$ cat config.mk
export PLATFORM = asap7
export DESIGN_NAME = clock_mode_ctrl_flat
export DESIGN_NICKNAME = d
export VERILOG_FILES = /design/src/rtl/clock_mode_if.sv /design/src/rtl/clock_mode_ctrl.sv /design/src/flat_wrapper.sv
export SDC_FILE = /design/constraint.sdc
export NUM_CORES = 1
export LEC_CHECK = 0
export ABC_CLOCK_PERIOD_IN_PS = 390
export BUFFER_PORTS_ARGS = -buffer_cell BUFx3_ASAP7_75t_R
export CAP_MARGIN = 0
export CORE_MARGIN = 1
export CORE_UTILIZATION = 41
export CORNER = TC
export DETAILED_ROUTE_END_ITERATION = 10
export GPL_ROUTABILITY_DRIVEN = 0
export HOLD_SLACK_MARGIN = 15.0
export PLACE_DENSITY = 0.55
export REMOVE_ABC_BUFFERS = 1
export SYNTH_ARGS = -nofsm -noshare
export SYNTH_HDL_FRONTEND = slang
export SYNTH_SLANG_ARGS = --single-unit
$ cat constraint.sdc
# times in ps, capacitances in fF
create_clock -name clk -period 390 [get_ports clk]
set_input_delay 39 -clock clk [delete_from_list [all_inputs] [get_ports clk]]
set_output_delay 39 -clock clk [all_outputs]
set_load 5 [all_outputs]
$ cat src/rtl/clock_mode_if.sv
// Key inputs and control outputs shared by the clock mode sequencer and its surroundings.
// master drives the keys and switch; slave is the sequencer.
interface clock_mode_if;
    logic       key_mode;
    logic       key_sel;
    logic       key_inc;
    logic       sw_start;
    logic [1:0] disp_sel;
    logic [1:0] edit_field;
    logic       inc_pulse;
    logic       time_load;
    logic       alarm_load;
    logic       blink;

    modport master (
        output key_mode, key_sel, key_inc, sw_start,
        input  disp_sel, edit_field, inc_pulse, time_load, alarm_load, blink
    );

    modport slave (
        input  key_mode, key_sel, key_inc, sw_start,
        output disp_sel, edit_field, inc_pulse, time_load, alarm_load, blink
    );
endinterface

$ cat src/rtl/clock_mode_ctrl.sv
// Digital clock mode sequencer: debounces the mode/sel/inc keys and the stopwatch
// switch, steps RUN/SET_TIME/SET_ALARM/STOPWATCH and drives display, edit and blink controls.
module clock_mode_ctrl #(
    parameter logic [19:0] DEBOUNCE_CYC = 20'd500000,
    parameter logic [23:0] BLINK_CYC    = 24'd6000000
) (
    input  logic            clk,
    input  logic            rst_n,
    clock_mode_if.slave     bus
);

    typedef enum logic [1:0] {
        RUN       = 2'd0,
        SET_TIME  = 2'd1,
        SET_ALARM = 2'd2,
        STOPWATCH = 2'd3
    } state_t;

    // Channel index: 0 mode, 1 sel, 2 inc, 3 stopwatch switch
    logic [3:0]  raw;
    logic [3:0]  sync1_q, sync2_q;
    logic [3:0]  acc_q, acc_d;
    logic [19:0] cnt_q [4];
    logic [19:0] cnt_d [4];
    logic [2:0]  ev_q, ev_d;

    state_t      state_q, state_d;
    logic [1:0]  disp_sel_q, disp_sel_d;
    logic [1:0]  edit_field_q, edit_field_d;
    logic        inc_pulse_q, inc_pulse_d;
    logic        time_load_q, time_load_d;
    logic        alarm_load_q, alarm_load_d;
    logic        blink_q, blink_d;
    logic [23:0] blink_cnt_q, blink_cnt_d;

    logic        sw_hold;
    logic        in_set_q;
    logic        in_set_d;
    logic        restart;

    assign raw      = {bus.sw_start, bus.key_inc, bus.key_sel, bus.key_mode};
    assign sw_hold  = acc_q[3];
    assign in_set_q = (state_q == SET_TIME) || (state_q == SET_ALARM);
    assign in_set_d = (state_d == SET_TIME) || (state_d == SET_ALARM);

    // The counter only runs while the synced level disagrees with the accepted one.
    always_comb begin
        for (int i = 0; i < 4; i++) begin
            cnt_d[i] = '0;
            acc_d[i] = acc_q[i];
            if (sync2_q[i] != acc_q[i]) begin
                if (cnt_q[i] == DEBOUNCE_CYC - 20'd1) begin
                    acc_d[i] = sync2_q[i];
                end else begin
                    cnt_d[i] = cnt_q[i] + 20'd1;
                end
            end
        end
        ev_d = acc_d[2:0] & ~acc_q[2:0];
    end

    always_comb begin
        state_d      = state_q;
        edit_field_d = edit_field_q;
        inc_pulse_d  = 1'b0;
        time_load_d  = 1'b0;
        alarm_load_d = 1'b0;
        restart      = 1'b0;

        if (!sw_hold) begin
            if (ev_q[0]) begin
                case (state_q)
                    RUN: begin
                        state_d      = SET_TIME;
                        edit_field_d = 2'd3;
                    end
                    SET_TIME: begin
                        state_d      = SET_ALARM;
                        edit_field_d = 2'd3;
                        time_load_d  = 1'b1;
                    end
                    SET_ALARM: begin
                        state_d      = STOPWATCH;
                        edit_field_d = 2'd0;
                        alarm_load_d = 1'b1;
                    end
                    default: begin
                        state_d      = RUN;
                        edit_field_d = 2'd0;
                    end
                endcase
                restart = in_set_d;
            end else if (in_set_q && ev_q[1]) begin
                edit_field_d = (edit_field_q == 2'd1) ? 2'd3 : edit_field_q - 2'd1;
                restart      = 1'b1;
            end else if (in_set_q && ev_q[2]) begin
                inc_pulse_d = 1'b1;
                restart     = 1'b1;
            end
        end

        disp_sel_d = sw_hold ? 2'd3 : state_d;

        // Blink restarts visible whenever the user touches the edited field.
        blink_cnt_d = '0;
        blink_d     = 1'b0;
        if (in_set_d) begin
            if (restart) begin
                blink_d = 1'b1;
            end else if (blink_cnt_q == BLINK_CYC - 24'd1) begin
                blink_d = ~blink_q;
            end else begin
                blink_d     = blink_q;
                blink_cnt_d = blink_cnt_q + 24'd1;
            end
        end
    end

    always_ff @(posedge clk or negedge rst_n) begin
        if (!rst_n) begin
            sync1_q      <= '0;
            sync2_q      <= '0;
            acc_q        <= '0;
            ev_q         <= '0;
            for (int i = 0; i < 4; i++) cnt_q[i] <= '0;
            state_q      <= RUN;
            disp_sel_q   <= '0;
            edit_field_q <= '0;
            inc_pulse_q  <= 1'b0;
            time_load_q  <= 1'b0;
            alarm_load_q <= 1'b0;
            blink_q      <= 1'b0;
            blink_cnt_q  <= '0;
        end else begin
            sync1_q      <= raw;
            sync2_q      <= sync1_q;
            acc_q        <= acc_d;
            ev_q         <= ev_d;
            for (int i = 0; i < 4; i++) cnt_q[i] <= cnt_d[i];
            state_q      <= state_d;
            disp_sel_q   <= disp_sel_d;
            edit_field_q <= edit_field_d;
            inc_pulse_q  <= inc_pulse_d;
            time_load_q  <= time_load_d;
            alarm_load_q <= alarm_load_d;
            blink_q      <= blink_d;
            blink_cnt_q  <= blink_cnt_d;
        end
    end

    assign bus.disp_sel   = disp_sel_q;
    assign bus.edit_field = edit_field_q;
    assign bus.inc_pulse  = inc_pulse_q;
    assign bus.time_load  = time_load_q;
    assign bus.alarm_load = alarm_load_q;
    assign bus.blink      = blink_q;

endmodule
$ cat src/flat_wrapper.sv
// flat-port wrapper written by rule: the top's interface ports become plain ports
module clock_mode_ctrl_flat 
#(
    parameter logic [19:0] DEBOUNCE_CYC = 20'd500000,
    parameter logic [23:0] BLINK_CYC    = 24'd6000000
)
  (clk, rst_n, bus_key_mode, bus_key_sel, bus_key_inc, bus_sw_start, bus_disp_sel, bus_edit_field, bus_inc_pulse, bus_time_load, bus_alarm_load, bus_blink);
  clock_mode_if bus_i ();
  input  logic clk;
  input  logic rst_n;
  input wire logic [$bits(bus_i.key_mode)-1:0] bus_key_mode;
  input wire logic [$bits(bus_i.key_sel)-1:0] bus_key_sel;
  input wire logic [$bits(bus_i.key_inc)-1:0] bus_key_inc;
  input wire logic [$bits(bus_i.sw_start)-1:0] bus_sw_start;
  output wire logic [$bits(bus_i.disp_sel)-1:0] bus_disp_sel;
  output wire logic [$bits(bus_i.edit_field)-1:0] bus_edit_field;
  output wire logic [$bits(bus_i.inc_pulse)-1:0] bus_inc_pulse;
  output wire logic [$bits(bus_i.time_load)-1:0] bus_time_load;
  output wire logic [$bits(bus_i.alarm_load)-1:0] bus_alarm_load;
  output wire logic [$bits(bus_i.blink)-1:0] bus_blink;
  assign bus_i.key_mode = bus_key_mode;
  assign bus_i.key_sel = bus_key_sel;
  assign bus_i.key_inc = bus_key_inc;
  assign bus_i.sw_start = bus_sw_start;
  assign bus_disp_sel = bus_i.disp_sel;
  assign bus_edit_field = bus_i.edit_field;
  assign bus_inc_pulse = bus_i.inc_pulse;
  assign bus_time_load = bus_i.time_load;
  assign bus_alarm_load = bus_i.alarm_load;
  assign bus_blink = bus_i.blink;
  clock_mode_ctrl #(.DEBOUNCE_CYC(DEBOUNCE_CYC), .BLINK_CYC(BLINK_CYC)) u_core (.clk(clk), .rst_n(rst_n), .bus(bus_i));
endmodule
# Word-level counts from Yosys, hierarchy flattened
# Cells that the tools add are included.
dict set report op_classes {
  n_eq_ne 15
  n_mux 41
  n_bitwise 4
  n_reduce_logical 9
  add_sub_neg 6
}
# op n
set ops {}
lappend ops {{$mux W20} 8}
lappend ops {{$add A20 B1 Y20 const B} 4}
lappend ops {{$eq A20 B19 Y1 const B} 4}
lappend ops {{$mux W24} 3}
lappend ops {{$add A24 B1 Y24 const B} 1}
lappend ops {{$eq A24 B23 Y1 const B} 1}
lappend ops {{$mux W1} 22}
lappend ops {{$mux W2} 7}
lappend ops {{$eq A2 B1 Y1 const B} 3}
lappend ops {{$pmux W2 S3} 1}
lappend ops {{$eq A2 B2 Y1 const B} 2}
lappend ops {{$ne A1 B1 Y1} 4}
lappend ops {{$reduce_and A2 Y1} 2}
lappend ops {{$and A3 B3 Y3} 1}
lappend ops {{$ne A3 B3 Y1 const B} 1}
lappend ops {{$not A3 Y3} 1}
lappend ops {{$logic_and A1 B1 Y1} 2}
lappend ops {{$logic_not A2 Y1} 1}
lappend ops {{$logic_or A1 B1 Y1} 2}
lappend ops {{$not A1 Y1} 2}
lappend ops {{$reduce_bool A2 Y1} 1}
lappend ops {{$reduce_or A2 Y1} 1}
lappend ops {{$sub A2 B1 Y2 const B} 1}
dict set report totals {
  output_inout_bits 8
  inputBits 6
  reg_bits 129
  wordCells 92
}

# Longest topological paths before layout
# Gate-level depths: netlist of the first run.
dict set report depth {
  ltp_word 10
  mapped_depth 7
  depth_no_buf 5
}

# Least setup slack after synthesis of the first run
# Ideal clock, no wire load.
dict set report synth_timing {
  path_kind {flip-flop to flip-flop}
  from {reg u_core.blink_cnt_q[0]}
  to {reg u_core.blink_cnt_q[19]}
  arrival_time_ps 307.9
  n_path_buf 0
  t_required_ps 371.3
  slack_ps 63.3
  setup_ps 18.7
  stages_incl_launch_ff 6
  synth_period_minus_slack_ps 326.7
  path_cell_list {DFFASRHQNx1 OR5x1 OR4x1 OR5x1 XOR2x2 AND2x2}
}
dict set report synth_via {
  elab_chain_len 4
  word_cells_on_any_way 5
  cone_classes {1 x add/sub; 1 x eq/ne; 3 x mux}
}
# item line_no
set synth_lines {}
lappend synth_lines {{start: declaration} clock_mode_ctrl.sv:34} ;# logic [23:0] blink_cnt_q, blink_cnt_d;
lappend synth_lines {{start signal: assignment} clock_mode_ctrl.sv:147} ;# blink_cnt_q <= blink_cnt_d;
lappend synth_lines {{$add A24 B1 Y24 / $eq A24 B23 Y1 (equally long branches)} {clock_mode_ctrl.sv:114, clock_mode_ctrl.sv:110}}
lappend synth_lines {{$mux W24 *} clock_mode_ctrl.sv:110} ;# end else if (blink_cnt_q == BLINK_CYC - 24'd1) begin
lappend synth_lines {{$mux W24 *} clock_mode_ctrl.sv:108} ;# if (restart) begin
lappend synth_lines {{$mux W24 *} clock_mode_ctrl.sv:107} ;# if (in_set_d) begin
lappend synth_lines {{net u_core.blink_cnt_d[19]} clock_mode_ctrl.sv:34}
# Mark *: on every way through the listed nets, which the timed path passes. The rest lies on a longest branch.
# A chain may end at the register's enable or synchronous reset.

# Worst setup path in the final report of the first run
# Same ends and word-level chain as after synthesis.

==> metrics.md, run 1 <==
| Metric | Value |
|---|---|
| Worst hold path type | in -> reg |
| Status | finished clean |
| Wl on M2 | about 570 um |
| Setup_tns | 0 ps |
| Synth top area cells | DFFASRHQNx1, AND3x1, NAND2x1 |
| Hold Path End | u_core.sync1_q[2] |
| DRT iter0 DRCs | 115 |
| Die Area | 281 um^2 |
| Tcrit/Tclk final | 0.886 |
| DR vias | 5654 |
| Leakage | between 70 and 80 nW |
| Power Density | 6300 nW/um^2 |
| Area fraction of the dominant cell type after synthesis | 0.547 |
| Core footprint | approximately 210 um^2 |
| Yosys reg bits | around 130 |
| M4 wire len | between 70 and 80 um |
| Min Tclk post-route | around 350 ps |
| Total grt overflow | 0 |
| Die Width | 16.8 um |
| Dpl hpwl | 991 um |
| Reg2Reg Setup Slack | roughly 44 ps |
| DRC | 0 |
| Max stage delay cell, worst path | DFFASRHQNx1 |
| Area leader, netlist | DFFASRHQNx1 |
| Avg WL per Cell | 1.68 um |
| Launch point of the worst reg-to-reg path | u_core.blink_cnt_q[0] |
| Setup ws final | between 40 and 50 ps |
| Crit Path Class | reg -> reg |
| Final Power | 0.661 mW |
| Unrepaired setup endpoints after global routing | false |
| WHS Path Cells | 5 |
| DR pass1 iterations | 4 |
| Most frequent cell on the critical path | OR5x1 |
| Die Ht | about 17 um |
| Average vias per placed instance | around 6.6 |
| R2R Path End | u_core.blink_cnt_q[19] |
| Largest net degree at the start of global routing | 54 |
| Slew margin rel. | 0.230 |
| # diodes | 0 |
| Mapped Avg Cell Area | about 0.16 um^2 |
| Area Overhead vs Synth | 17.4% |
| Max-slew violations | 0 |
| Fillers | 1111 |
| Share of cells above drive strength 1 | 0.202 |
| CP Max Fanout | 6 |
| GRT Total Usage | 0.0651 |
| Worst-margin pin slew | between 200 and 250 ps |
| Worst r2r path cells | 5 |
| Setup Buffers After CTS | 0 |
| Max_cap viols | 0 |
| Hold Path Origin | bus_key_inc |
| Ys flop type | DFFASRHQNx1 |
| CTS Buf Count | 17 |
| First-pass GRT wire length | between 2 and 2.5 mm |
| Placement Setup Slack | 49.4 ps |
| Post-Syn Area | just under 90 um^2 |
| Gate Count Post-Synth | 570 |
| H-tree Lvls | 4 |
| WP data arrival | about 410 ps |
| Crit. End Element | flip-flop |
| Initial core utilization | 0.417 |
| Io pins | 14 |
| Seq/Total Area, Yosys | 0.547 |
| Post-synth top cells | DFFASRHQNx1, AND3x1, NAND2x1, OR3x1, INVx1 |
| Worst-path clk slew | between 10 and 15 ps |
| Final setup vio count | 0 |
| Final Hold Violating Endpoints | 0 |
| Crit start category | flip-flop |
| Vias in the first global route | around 5300 |
| Later-pin clock latency in the skew report | around 84 ps |
| Max IR drop VDD | around 0.0021 V |
| Post-synthesis async set-or-reset flop share | 1.00 |
| Remaining antenna violation count | 0 |
| Row count | 54 |
| PortBufs | 13 |
| CTS root buf | BUFx4 |
| Count leader, synth | DFFASRHQNx1 |
| Crit path required time | 454 ps |
| M3 wire len | 778 um |
| Critical path cell sequence | OR5x1 -> OR4x1 -> OR5x1 -> XOR2x2 -> AND2x2 |
| CTS Buffer Depth | 2 |
| CTS sink cnt | roughly 130 |
| CTS tree | done |
| CP max stage delay | approximately 76 ps |
| Synth warn | 1 |
| Clk_skew | ~5.5 ps |
| Cell variety after synth | 26 |
| Nets@finish | roughly 750 |
| Achievable Freq | just under 3 GHz |
| Drt total wl | between 1 and 1.5 mm |
placed cells by master (no fill, tap or decap), types with 24 or more instances in the layout:
cell / n
OR3x1: 43
DFFASRHQNx1: 129
INVx1: 42
BUFx2: 24
OR2x2: 27
NAND2x1: 79
OR4x1: 24
AND3x1: 92
TIEHIx1: 129
worst max-delay path: cells and delay by family, from the launching register on:
family / cells / cell delay [ps]
AND/OR/NAND/NOR: 4 / 211
flip-flops: 1 / 76
XOR/XNOR: 1 / 39
registers in the layout, indices dropped and copies added (netlist names):
| name | flops |
|---|---|
| u_core.acc_q | 4 |
| u_core.blink_cnt_q | 24 |
| u_core.bus.alarm_load | 1 |
| u_core.bus.blink | 1 |
| u_core.bus.disp_sel | 2 |
| u_core.bus.edit_field | 2 |
| u_core.bus.inc_pulse | 1 |
| u_core.bus.time_load | 1 |
| u_core.cnt_q | 80 |
| u_core.ev_q | 3 |
| u_core.state_q | 2 |
| u_core.sync1_q | 4 |
| u_core.sync2_q | 4 |
worst max path at each step:
stage	from	end	slack, ps	cells past startpoint
detailed placement	u_core.blink_cnt_q[0]	u_core.blink_cnt_q[19]	49	5
CTS	u_core.blink_cnt_q[0]	u_core.blink_cnt_q[19]	45	5
global placement	u_core.blink_cnt_q[0]	u_core.blink_cnt_q[19]	53	5
floorplan	u_core.cnt_q[40]	u_core.cnt_q[58]	55	5
finish	u_core.blink_cnt_q[0]	u_core.blink_cnt_q[19]	44	5
global route	u_core.blink_cnt_q[0]	u_core.blink_cnt_q[19]	37	5
per-stage QoR:
step           std cells  instance area [um^2]  hold WS [ps]   util
2_1_floorplan        684                  93.7          17.8      -
3_3_place_gp         809                  98.5          43.0  0.460
3_5_place_dp         809                  98.5          43.1  0.460
4_1_cts              861                   105          19.1  0.490
5_1_grt              861                   105          17.9  0.490
6_report             861                   105          22.8  0.490
layer usage:
layer  vias to the layer above  share of wire  global-route usage
M1                        2183              -                   -
M2                        3269           0.39               0.144
M3                         183           0.54               0.135
M4                          19          0.054              0.0221
M5                           0          0.014              0.0171
M6                           0              0                   0
M7                           -              0                   0
layout make-up:
class | count | area, um^2 | share of cell area
Tie cell | 129 | 5.64 | 0.0538
Tap cell | 108 | 3.15 | 0.0300
Sequential cell | 129 | 48.9 | 0.466
Timing Repair Buffer | 37 | 3.06 | 0.0292
Clock buffer | 25 | 4.45 | 0.0424
Inverter | 42 | 1.84 | 0.0175
Multi-Input combinational cell | 384 | 37.4 | 0.356
Clock inverter | 7 | 0.569 | 0.00542
where the power goes:
part	switching (mW)	leakage (nW)	internal, mW	total [mW]
Sequential	0.00493	18.6	0.227	0.232
Clock	0.158	7.10	0.237	0.395
Combinational	0.0239	45.8	0.0110	0.0349
logic make-up (layout without fill, tap and decap cells):
| logic type | count (synthesis) | after routing | share of synthesized area |
|---|---|---|---|
| buffers and inverters | 56 | 111 | 0.0344 |
| flip-flops | 129 | 129 | 0.547 |
| AND/OR/NAND/NOR | 325 | 325 | 0.332 |
| AO/OA/AOI/OAI | 36 | 36 | 0.0450 |
| other | 1 | 129 | 0.000489 |
| XOR/XNOR | 23 | 23 | 0.0413 |
what timing repair did:
item	in CTS	in global routing
endpoints found under the hold margin	55	0
resized for setup	0	0
setup endpoints to repair	0	0
hold buffers	20	0
(Power assumes the default switching activity.)
==> run 2: changes to the inputs <==
- CORE_ASPECT_RATIO: not set -> 1.5
- CORE_MARGIN: 1 -> 0.5
- REMOVE_ABC_BUFFERS: 1 -> not set
==> run 2 against run 1 <==
Maximum frequency up 0.15%; worst hold slack worse by 0.71 ps; sequential cell count unchanged; via count down 0.50%; highest routed layer unchanged.
==> metrics.md, run 2 (same netlist as run 1, synthesis figures left out) <==
| Metric | Value |
|---|---|
| Status | finished clean (unchanged) |
| Unrepaired setup endpoints after global routing | false (unchanged) |
| Switching Share | 0.263 (was 0.283) |
| Avg WL per Cell | 1.64 um (was 1.68 um) |
| PortBufs | 13 (unchanged) |
| Tcrit/Tclk final | 0.885 (was 0.886) |
| Max FFs per register | 80 (unchanged) |
| Largest registers | u_core.cnt_q: 80 flops, u_core.blink_cnt_q: 24 flops (unchanged) |
| Min Tclk post-route | 345 ps (was 346 ps) |
| Cell family with the largest share of critical-path delay | simple AND/OR/NAND/NOR gates (unchanged) |
| Final setup vio count | 0 (unchanged) |
| Area Overhead vs Synth | 19.1% (was 17.4%) |
| CP max stage delay | 75 ps (was 76 ps) |
| Power Density | 6620 nW/um^2 (was 6300 nW/um^2) |
| Max-slew violations | 0 (unchanged) |
| Critical path buffer and inverter count | 0 (unchanged) |
| H-tree Lvls | 4 (unchanged) |
| # diodes | 0 (unchanged) |
| Cell total after placement | 836 (was 809) |
| Non-Filler Instances | 888 (was 861) |
| CP Max Fanout | 6 (unchanged) |
| Achievable Freq | 2.90 GHz (was 2.89 GHz) |
| Worst r2r path cells | 5 (unchanged) |
| Most frequent cell on the critical path | OR5x1 (unchanged) |
| Final Hold Violating Endpoints | 0 (unchanged) |
| Max IR drop VDD | 0.00241 V (was 0.00214 V) |
| Critical Path Stages | 5 (unchanged) |
| Max_cap viols | 0 (unchanged) |
| Slew margin rel. | 0.256 (was 0.230) |
| WHS Path Cells | 5 (unchanged) |
| Critical path cell sequence | OR5x1 -> OR4x1 -> OR5x1 -> XOR2x2 -> AND2x2 (unchanged) |
| Busiest grt layer | M2 (unchanged) |
| Average vias per placed instance | 6.34 (was 6.57) |
| Clk_skew | 5.33 ps (was 5.45 ps) |
| Crit path required time | 454 ps (about the same) |
| Remaining antenna violation count | 0 (unchanged) |
| Core footprint | 214 um^2 (about the same) |
| Max stage delay cell, worst path | DFFASRHQNx1 (unchanged) |
| Share of cells above drive strength 1 | 0.205 (was 0.202) |
| Comb pwr share | 0.050 (was 0.053) |
| Crit Path Class | reg -> reg (unchanged) |
| DRC | 0 (unchanged) |
| DRT iter0 DRCs | 118 (was 115) |
| CTS Buf Count | 17 (unchanged) |
| Vias in the first global route | 5413 (was 5297) |
| Nets@finish | 749 (was 746) |
| Leakage | 72.9 nW (was 71.5 nW) |
| Io pins | 14 (unchanged) |
| Die Ht | 19.1 um (was 16.8 um) |
| Worst-path clk slew | 15 ps (was 14 ps) |
| DR pass1 iterations | 3 (was 4) |
| GRT Total Usage | 0.0772 (was 0.0651) |
| CTS root buf | BUFx4 (unchanged) |
| Dpl hpwl | 986 um (was 991 um) |
| Initial core utilization | 0.418 (was 0.417) |
| CTS sink cnt | 129 (unchanged) |
| Int Pwr | 0.519 mW (was 0.474 mW) |
| Worst-margin pin slew | 238 ps (was 246 ps) |
| Setup_tns | 0 ps (unchanged) |
| Top reg by flops | u_core.cnt_q (unchanged) |
| Die Width | 13.1 um (was 16.8 um) |
| Most frequent cells in the layout | DFFASRHQNx1, TIEHIx1, AND3x1, NAND2x1, OR3x1 (unchanged) |
| DR vias | 5626 (was 5654) |
| WP data arrival | 409 ps (about the same) |
| CTS Buffer Depth | 2 (unchanged) |
| Worst hold path type | in -> reg (unchanged) |
| Crit start category | flip-flop (unchanged) |
| GR Layer Usage M2 | 0.170 (was 0.144) |
| Row count | 66 (was 54) |
| CTS tree | done (unchanged) |
| Setup Buffers After CTS | 0 (unchanged) |
| First-pass GRT wire length | 2.49 mm (was 2.42 mm) |
| Drt total wl | 1.45 mm (about the same) |
| Clock Power Share | 0.622 (was 0.597) |
| Total grt overflow | 0 (unchanged) |
| Largest net degree at the start of global routing | 53 (was 54) |
| Later-pin clock latency in the skew report | 85 ps (was 84 ps) |
| M3 usage | 0.159 (was 0.135) |
| M4 usage | 0.0256 (was 0.0221) |
| Crit. End Element | flip-flop (unchanged) |
| Sequential fraction of design power | 0.328 (was 0.350) |
| Die Area | 249 um^2 (was 281 um^2) |
| Psw | 0.186 mW (was 0.187 mW) |
-- run 2: cell types whose count changed in the layout (fill, tap and decap cells not counted), sizes merged --
| cell | before | now |
|---|---|---|
| INV | 49 | 47 |
| BUF | 62 | 67 |
-- run 2: path summary, 6_finish.rpt --
| path | startpoint | endpoint | slack (ps) |
|---|---|---|---|
| max | u_core.blink_cnt_q[0] | u_core.blink_cnt_q[19] | 45 |
| min | bus_key_inc | u_core.sync1_q[2] | 22 |
| max reg2reg | u_core.blink_cnt_q[0] | u_core.blink_cnt_q[19] | 45 |
| min reg2reg | u_core.sync1_q[0] | u_core.sync2_q[0] | 43 |
| max in group asynchronous | rst_n | u_core.cnt_q[20] | 260 |
| min in group asynchronous | rst_n | u_core.cnt_q[45] | 28 |
-- run 2: cell type report --
type | instances | area (um^2)
well taps | 132 | 3.85
multi-input cells | 384 | 37.4
clock inverters | 5 | 0.379
tie cells | 129 | 5.64
flip-flops and latches | 129 | 48.9
fillers | 1155 | 107
repair buffers | 40 | 3.21
inverters | 42 | 1.84
clock buffers | 27 | 5.29
-- run 2: worst reg2reg max path: cells and delay by family, from the launching register on --
kind / cells / stage delay, ps
xor gates and xnor gates: 1 / 39
DFF: 1 / 75
and+or+nand+nor: 4 / 211
-- run 2: metrics by stage --
step | cell area [um^2] | hold slack [ps] | worst slack (ps) | power (mW) | util
6_report | 106 | 22.1 | 44.9 | 0.705 | 0.498
5_1_grt | 106 | 16.3 | 37.0 | 0.727 | 0.498
4_1_cts | 106 | 18.6 | 46.5 | 0.713 | 0.498
3_5_place_dp | 99.3 | 43.1 | 50.6 | 0.269 | 0.465
3_3_place_gp | 99.3 | 43.1 | 52.1 | 0.268 | 0.465
2_1_floorplan | 95.0 | 17.8 | 63.3 | 0.257 | -
-- run 2: per-layer routing --
metal	wire (um)	share of wire
M7	0	0
M6	0	0
M5	26	0.018
M4	74	0.051
M3	786	0.54
M2	565	0.39
-- run 2: power groups by stage --
stage	Clock, mW	Combinational [mW]	Sequential [mW]
3_3_place_gp	0	0.0314	0.237
2_1_floorplan	0	0.0211	0.236
4_1_cts	0.446	0.0351	0.232
6_report	0.438	0.0351	0.232
3_5_place_dp	0	0.0317	0.237
5_1_grt	0.457	0.0381	0.232
-- run 2: timing repair --
item | in CTS | in global routing
hold buffers | 20 | 0
endpoints found under the hold margin | 56 | 0
gates resized for setup | 0 | 0
